<file path="config.mk">
export PLATFORM = ihp-sg13g2
export DESIGN_NAME = aes_key_sched_ctrl
export DESIGN_NICKNAME = d
export VERILOG_FILES = /design/src/rtl/aes_pkg.sv /design/src/rtl/aes_key_round_step.sv /design/src/rtl/aes_sbox.sv /design/src/rtl/aes_key_sched_ctrl.sv
export SDC_FILE = /design/constraint.sdc
export NUM_CORES = 2
export LEC_CHECK = 0
export BUFFER_PORTS_ARGS = -buffer_cell sg13g2_buf_4
export CAP_MARGIN = 25
export CORE_MARGIN = 24
export CORE_UTILIZATION = 62
export DETAILED_ROUTE_END_ITERATION = 16
export PLACE_DENSITY = 0.82
export SLEW_MARGIN = 20
export SYNTH_ARGS = -nofsm -noshare
export SYNTH_HDL_FRONTEND = slang
export SYNTH_SLANG_ARGS = --single-unit
</file>
<file path="constraint.sdc">
create_clock -name clk -period 2.4 [get_ports clk]
set_clock_uncertainty 0.15 [all_clocks]
set_input_delay 0.36 -clock clk [delete_from_list [all_inputs] [get_ports clk]]
set_output_delay 0.36 -clock clk [all_outputs]
set_load 0.005 [all_outputs]
</file>
<file path="src/rtl/aes_pkg.sv">
// Shared AES-128 key-schedule definitions: sizes, controller states, round
// constants and the forward S-box table.
package aes_pkg;

    localparam int NUM_ROUNDS = 10;
    localparam int KEY_W      = 128;
    localparam int WORD_W     = 32;

    typedef enum logic [1:0] {
        IDLE   = 2'd0,
        EXPAND = 2'd1,
        DONE   = 2'd2
    } state_t;

    // Entry 0 is unused (zero) so the table is indexed directly by round number.
    localparam logic [7:0] RCON [0:10] = '{
        8'h00, 8'h01, 8'h02, 8'h04, 8'h08, 8'h10,
        8'h20, 8'h40, 8'h80, 8'h1b, 8'h36
    };

    localparam logic [2047:0] SBOX_TABLE = {
        128'h637c777bf26b6fc53001672bfed7ab76,
        128'hca82c97dfa5947f0add4a2af9ca472c0,
        128'hb7fd9326363ff7cc34a5e5f171d83115,
        128'h04c723c31896059a071280e2eb27b275,
        128'h09832c1a1b6e5aa0523bd6b329e32f84,
        128'h53d100ed20fcb15b6acbbe394a4c58cf,
        128'hd0efaafb434d338545f9027f503c9fa8,
        128'h51a3408f929d38f5bcb6da2110fff3d2,
        128'hcd0c13ec5f974417c4a77e3d645d1973,
        128'h60814fdc222a908846eeb814de5e0bdb,
        128'he0323a0a4906245cc2d3ac629195e479,
        128'he7c8376d8dd54ea96c56f4ea657aae08,
        128'hba78252e1ca6b4c6e8dd741f4bbd8b8a,
        128'h703eb5664803f60e613557b986c11d9e,
        128'he1f8981169d98e949b1e87e9ce5528df,
        128'h8ca1890dbfe6426841992d0fb054bb16
    };

    function automatic logic [7:0] rcon_lookup(input logic [3:0] idx);
        return (idx <= 4'd10) ? RCON[idx] : 8'h00;
    endfunction

    // Byte 0 of the table sits in the most significant position.
    function automatic logic [7:0] sbox_lookup(input logic [7:0] b);
        int idx;
        idx = 255 - int'(b);
        return SBOX_TABLE[idx*8 +: 8];
    endfunction

endpackage

</file>
<file path="src/rtl/aes_key_round_step.sv">
// One AES-128 key-expansion round: derives the next round key from the
// current one using four S-boxes and the word XOR chain.
module aes_key_round_step
    import aes_pkg::*;
(
    input  logic [KEY_W-1:0] work,
    input  logic [3:0]       rcnt,
    output logic [KEY_W-1:0] nxt
);

    logic [WORD_W-1:0] w0, w1, w2, w3;
    logic [WORD_W-1:0] rot, sub, g;
    logic [WORD_W-1:0] n0, n1, n2, n3;

    assign w0 = work[127:96];
    assign w1 = work[95:64];
    assign w2 = work[63:32];
    assign w3 = work[31:0];

    assign rot = {w3[23:0], w3[31:24]};

    for (genvar i = 0; i < 4; i++) begin : g_sbox
        aes_sbox u_sbox (
            .a (rot[i*8 +: 8]),
            .y (sub[i*8 +: 8])
        );
    end

    assign g  = sub ^ {rcon_lookup(rcnt), 24'h0};
    assign n0 = w0 ^ g;
    assign n1 = n0 ^ w1;
    assign n2 = n1 ^ w2;
    assign n3 = n2 ^ w3;

    assign nxt = {n0, n1, n2, n3};

endmodule

</file>
<file path="src/rtl/aes_sbox.sv">
// AES forward S-box, one byte, purely combinational.
module aes_sbox
    import aes_pkg::*;
(
    input  logic [7:0] a,
    output logic [7:0] y
);

    assign y = sbox_lookup(a);

endmodule

</file>
<file path="src/rtl/aes_key_sched_ctrl.sv">
// Iterative AES-128 key-schedule controller: expands one round per cycle into
// an 11-entry round-key buffer and serves it through a registered read port.
module aes_key_sched_ctrl
    import aes_pkg::*;
#(
    parameter int NUM_ROUNDS = aes_pkg::NUM_ROUNDS,
    parameter int KEY_W      = aes_pkg::KEY_W
) (
    input  logic             clk,
    input  logic             rst_n,
    input  logic [KEY_W-1:0] key_in,
    input  logic             key_valid,
    output logic             key_ready,
    output logic             busy,
    output logic             keys_valid,
    input  logic             rd_en,
    input  logic [3:0]       rd_round,
    output logic [KEY_W-1:0] rd_key,
    output logic             rd_valid,
    output logic             rd_err
);

    localparam logic [3:0] LAST_ROUND = 4'(NUM_ROUNDS);

    state_t           state, state_next;
    logic [3:0]       rcnt;
    logic [KEY_W-1:0] work;
    logic [KEY_W-1:0] nxt;
    logic [KEY_W-1:0] key_buf [0:NUM_ROUNDS];
    logic             load;
    logic             step_en;
    logic             last_step;

    aes_key_round_step u_step (
        .work (work),
        .rcnt (rcnt),
        .nxt  (nxt)
    );

    always_comb begin
        state_next = state;
        key_ready  = 1'b0;
        busy       = 1'b0;
        load       = 1'b0;
        step_en    = 1'b0;
        case (state)
            IDLE, DONE: begin
                key_ready = 1'b1;
                if (key_valid) begin
                    load       = 1'b1;
                    state_next = EXPAND;
                end
            end
            EXPAND: begin
                busy    = 1'b1;
                step_en = 1'b1;
                if (rcnt == LAST_ROUND) begin
                    state_next = DONE;
                end
            end
            default: state_next = IDLE;
        endcase
    end

    assign last_step = step_en && (rcnt == LAST_ROUND);

    always_ff @(posedge clk) begin
        if (!rst_n) begin
            state      <= IDLE;
            rcnt       <= 4'd0;
            keys_valid <= 1'b0;
        end else begin
            state <= state_next;
            if (load) begin
                rcnt       <= 4'd1;
                keys_valid <= 1'b0;
            end else if (last_step) begin
                rcnt       <= 4'd0;
                keys_valid <= 1'b1;
            end else if (step_en) begin
                rcnt <= rcnt + 4'd1;
            end
        end
    end

    // Key storage carries no reset; keys_valid gates every read of it.
    always_ff @(posedge clk) begin
        if (load) begin
            key_buf[0] <= key_in;
            work       <= key_in;
        end else if (step_en) begin
            key_buf[rcnt] <= nxt;
            work          <= nxt;
        end
    end

    always_ff @(posedge clk) begin
        if (!rst_n) begin
            rd_key   <= '0;
            rd_valid <= 1'b0;
            rd_err   <= 1'b0;
        end else if (rd_en) begin
            if (keys_valid && (rd_round <= LAST_ROUND)) begin
                rd_key   <= key_buf[rd_round];
                rd_valid <= 1'b1;
                rd_err   <= 1'b0;
            end else begin
                rd_key   <= '0;
                rd_valid <= 1'b0;
                rd_err   <= 1'b1;
            end
        end else begin
            rd_valid <= 1'b0;
            rd_err   <= 1'b0;
        end
    end

endmodule

</file>
==> summary.txt <==
Global route
  – Largest net degree at the start of global routing: 17
  – First-pass GRT wire length: 802 mm
  – Remaining Overflow, GRT: 0
  – Antenna violations before repair: 3
  – Vias in the first global route: 92542
  – GRT Resource Usage Total: 0.214

Clock tree
  – Clock latency on the worst-skew pair: 480 ps
  – Longest Clk Path Bufs: 4
  – Sink Count: 1673
  – Worst-path clk slew: 20 ps
  – CTS tree: done
  – CTS Root Cell: buf_16
  – Htree depth: 5
  – CTS Buf Count: 259

Critical path
  – Req. time, crit path: 2570 ps
  – Peak fanout along the critical path: 8
  – Reg2Reg Depth: 17
  – Kind of critical path: reg -> reg
  – CP Launch Type: register
  – Worst setup EP type: register
  – Critical Path AT: 2880 ps
  – R2r endpoint: key_buf[10][18]
  – FF-to-FF setup slack: -310 ps
  – R2r startpoint: work[10]

Power and ir drop
  – Max IR drop VDD: 0.0418 V
  – Pwr per Cell Area: 699 mW/mm2
  – Total power: 153 mW
  – Leakage power: 5490 nW

Die
  – Well Taps: 0
  – Die area: 0.330 mm2
  – Die height: 574 um
  – Ports: 269
  – Die X: 574 um
  – Core Area: 0.274 mm2
  – Rows: 138
  – Initial Util: 0.626

Detailed routing
  – Drt drc: 0
  – Vias per cell: 7.38
  – DRT iter0 DRCs: 12829
  – DRT antenna net count: 0
  – Post-DR wirelength/cell: 42.9 um
  – WL final: 587 mm
  – Drt pass-1 iters: 6
  – Vias: 100862

Final layout
  – Area growth, synth to finish: 27.2%
  – Layout cell share with drive strength beyond 1: 0.144
  – Layout Utilization: 0.796
  – Area occupied by multi-input gates: 0.0746 mm2
  – Cell Count, Final, Fillers Out: 13674
  – Fill cell count: 9475
  – Storage cell area: 0.0820 mm2
  – Fin nets: 13789

Synth
  – Cells after synthesis: 9782
  – #FFs+latches synth: 1673
  – Most frequent cell after synthesis: o21ai_1
  – Synthesized area per cell: 17.6 um2
  – Register area share after synthesis: 0.477
  – Synth Flop Type: dfrbpq_1
  – Most frequent cells after synthesis: 1760 x o21ai_1, 1673 x dfrbpq_1, 1596 x nand2_1, 737 x buf_1, 433 x a22oi_1
  – Netlist cell types: 43
  – Yosys top cell by area: dfrbpq_1
  – Synthesized cell area: 0.172 mm2
  – Synth top area share: 0.477
  – Syn. warnings: 1
  – Synth top area cells: dfrbpq_1 48%, o21ai_1 9.3%, mux4_1 8.5%

Placement
  – GP Congestion: 0.694
  – Worst slack at placement: -696 ps
  – Hpwl dp: 403 mm
  – Inst Count DP: 13032
  – Port buffer count: 268

Hold path
  – Hold path start: key_buf[4][124]
  – Worst Hold Class: reg -> reg
  – Worst Hold Depth: 2
  – Hold Path Sink: key_buf[4][124]

Run status
  – Failing checks: max-fanout violations, negative setup slack
  – Status: finished with violations

STA
  – Worst slew margin: 0.719
  – Fmax: 0.369 GHz
  – Final hold vios: 0
  – Fin crit share: 1.13
  – Final setup margin: -312 ps
  – Tmin final: 2710 ps
  – Final Setup Violations: 1180
  – Setup_tns: -137240 ps
  – RSZ-0062 raised after global routing: true
  – Worst-Margin Slew: 704 ps
  – Max-fanout violation count: 2
  – Max-slew violation count: 0

Flow run
  – Total of max-cap violations: 0
state kept, by name, indices dropped and copies added, names as in the netlist:
name,count
work,128
key_buf,1408
rd_key,128
rcnt,4
rd_valid,1
state,2
rd_err,1
keys_valid,1
stage by stage:
stage / instance area, um2 / hold WS [ps]
after floorplan: 184000 / 112
after global placement: 199000 / 120
after detailed placement: 199000 / 125
after CTS: 215000 / 26.4
after global routing: 218000 / 35.4
final: 218000 / 130
worst max-delay path, stage by stage (launching register included):
cell      delay [ps]
dfrbpq_2         240
buf_2            130
buf_8             80
nor2_1            50
buf_2            110
o21ai_1          120
nand4_1          140
a221oi_1         210
a221oi_1          80
mux2_2           220
buf_1            110
xnor2_1          100
buf_2            120
xnor2_1          200
buf_8            130
nand2b_1         110
buf_8            120
o21ai_1          140
cells in the final DEF, fill, tap and decap left out, drive strengths merged:
cell type    Yosys  routed
buf           1358    3439
o21ai         1760    1760
tiehi            1    1673
dfrbpq        1673    1673
nand2         1605    1605
a22oi          433     433
a21oi          418     418
nor2           401     401
mux4           385     385
mux2           213     213
a221oi         173     173
nand3          167     167
xnor2          143     143
nand2b         142     142
nor2b          136     136
dlygate4sd3      0     131
a21o           129     129
inv            112     113
and2           113     113
or2             82      82
nor3            76      76
nand4           62      62
xor2            59      59
nand3b          46      46
or3             35      35
nor4            25      25
and4            12      12
and3            12      12
or4             11      11
antennanp        0       7
worst max-delay path by stage:
stage                         from         endpoint  slack (ps)  cells past startpoint
after floorplan            work[3]   key_buf[5][10]         210                     17
after global placement     work[3]   key_buf[8][46]        -560                     14
after detailed placement   work[3]  key_buf[10][46]        -700                     16
after CTS                 work[17]   key_buf[0][62]        -220                     14
after global routing      work[10]   key_buf[4][83]        -460                     16
final                     work[10]  key_buf[10][18]        -310                     17
report_power, final:
group	internal (mW)	switching [mW]
sequential	43.9	2.89
combinational	35.7	44.3
clock	16.6	9.24
cells by family after synthesis:
kind of cell / after synthesis / share of synthesized area
buf+inv: 1470 / 0.0933
compound gates: 2913 / 0.167
flops: 1673 / 0.477
simple gates: 2925 / 0.138
mux: 598 / 0.108
other cells: 1 / 0.0000423
xor+xnor: 202 / 0.0171
routing by layer:
layer | global-route usage | wire length [um] | share of wire
Metal5 | 0.0107 | 13100 | 0.022
Metal4 | 0.0693 | 105000 | 0.18
Metal3 | 0.303 | 225000 | 0.38
Metal2 | 0.497 | 244000 | 0.42
cell type report:
type / count / share of cell area
antenna: 7 / 0.000174
clock buffer: 274 / 0.0569
clock inverter: 1 / 0.0000249
inverter: 112 / 0.00311
multi-input combinational: 6638 / 0.342
sequential: 1673 / 0.375
tie: 1673 / 0.0556
timing repair buffer: 3296 / 0.167
timing repair:
action | CTS | global route
setup buffers | 96 | 150
hold buffers | 128 | 3
endpoints found under the setup margin | 1386 | 1433
pin swaps | 122 | 237
hold endpoints to repair | 225 | 5
gates resized for setup | 212 | 426
No activity file was read; power rests on OpenSTA's default activity.
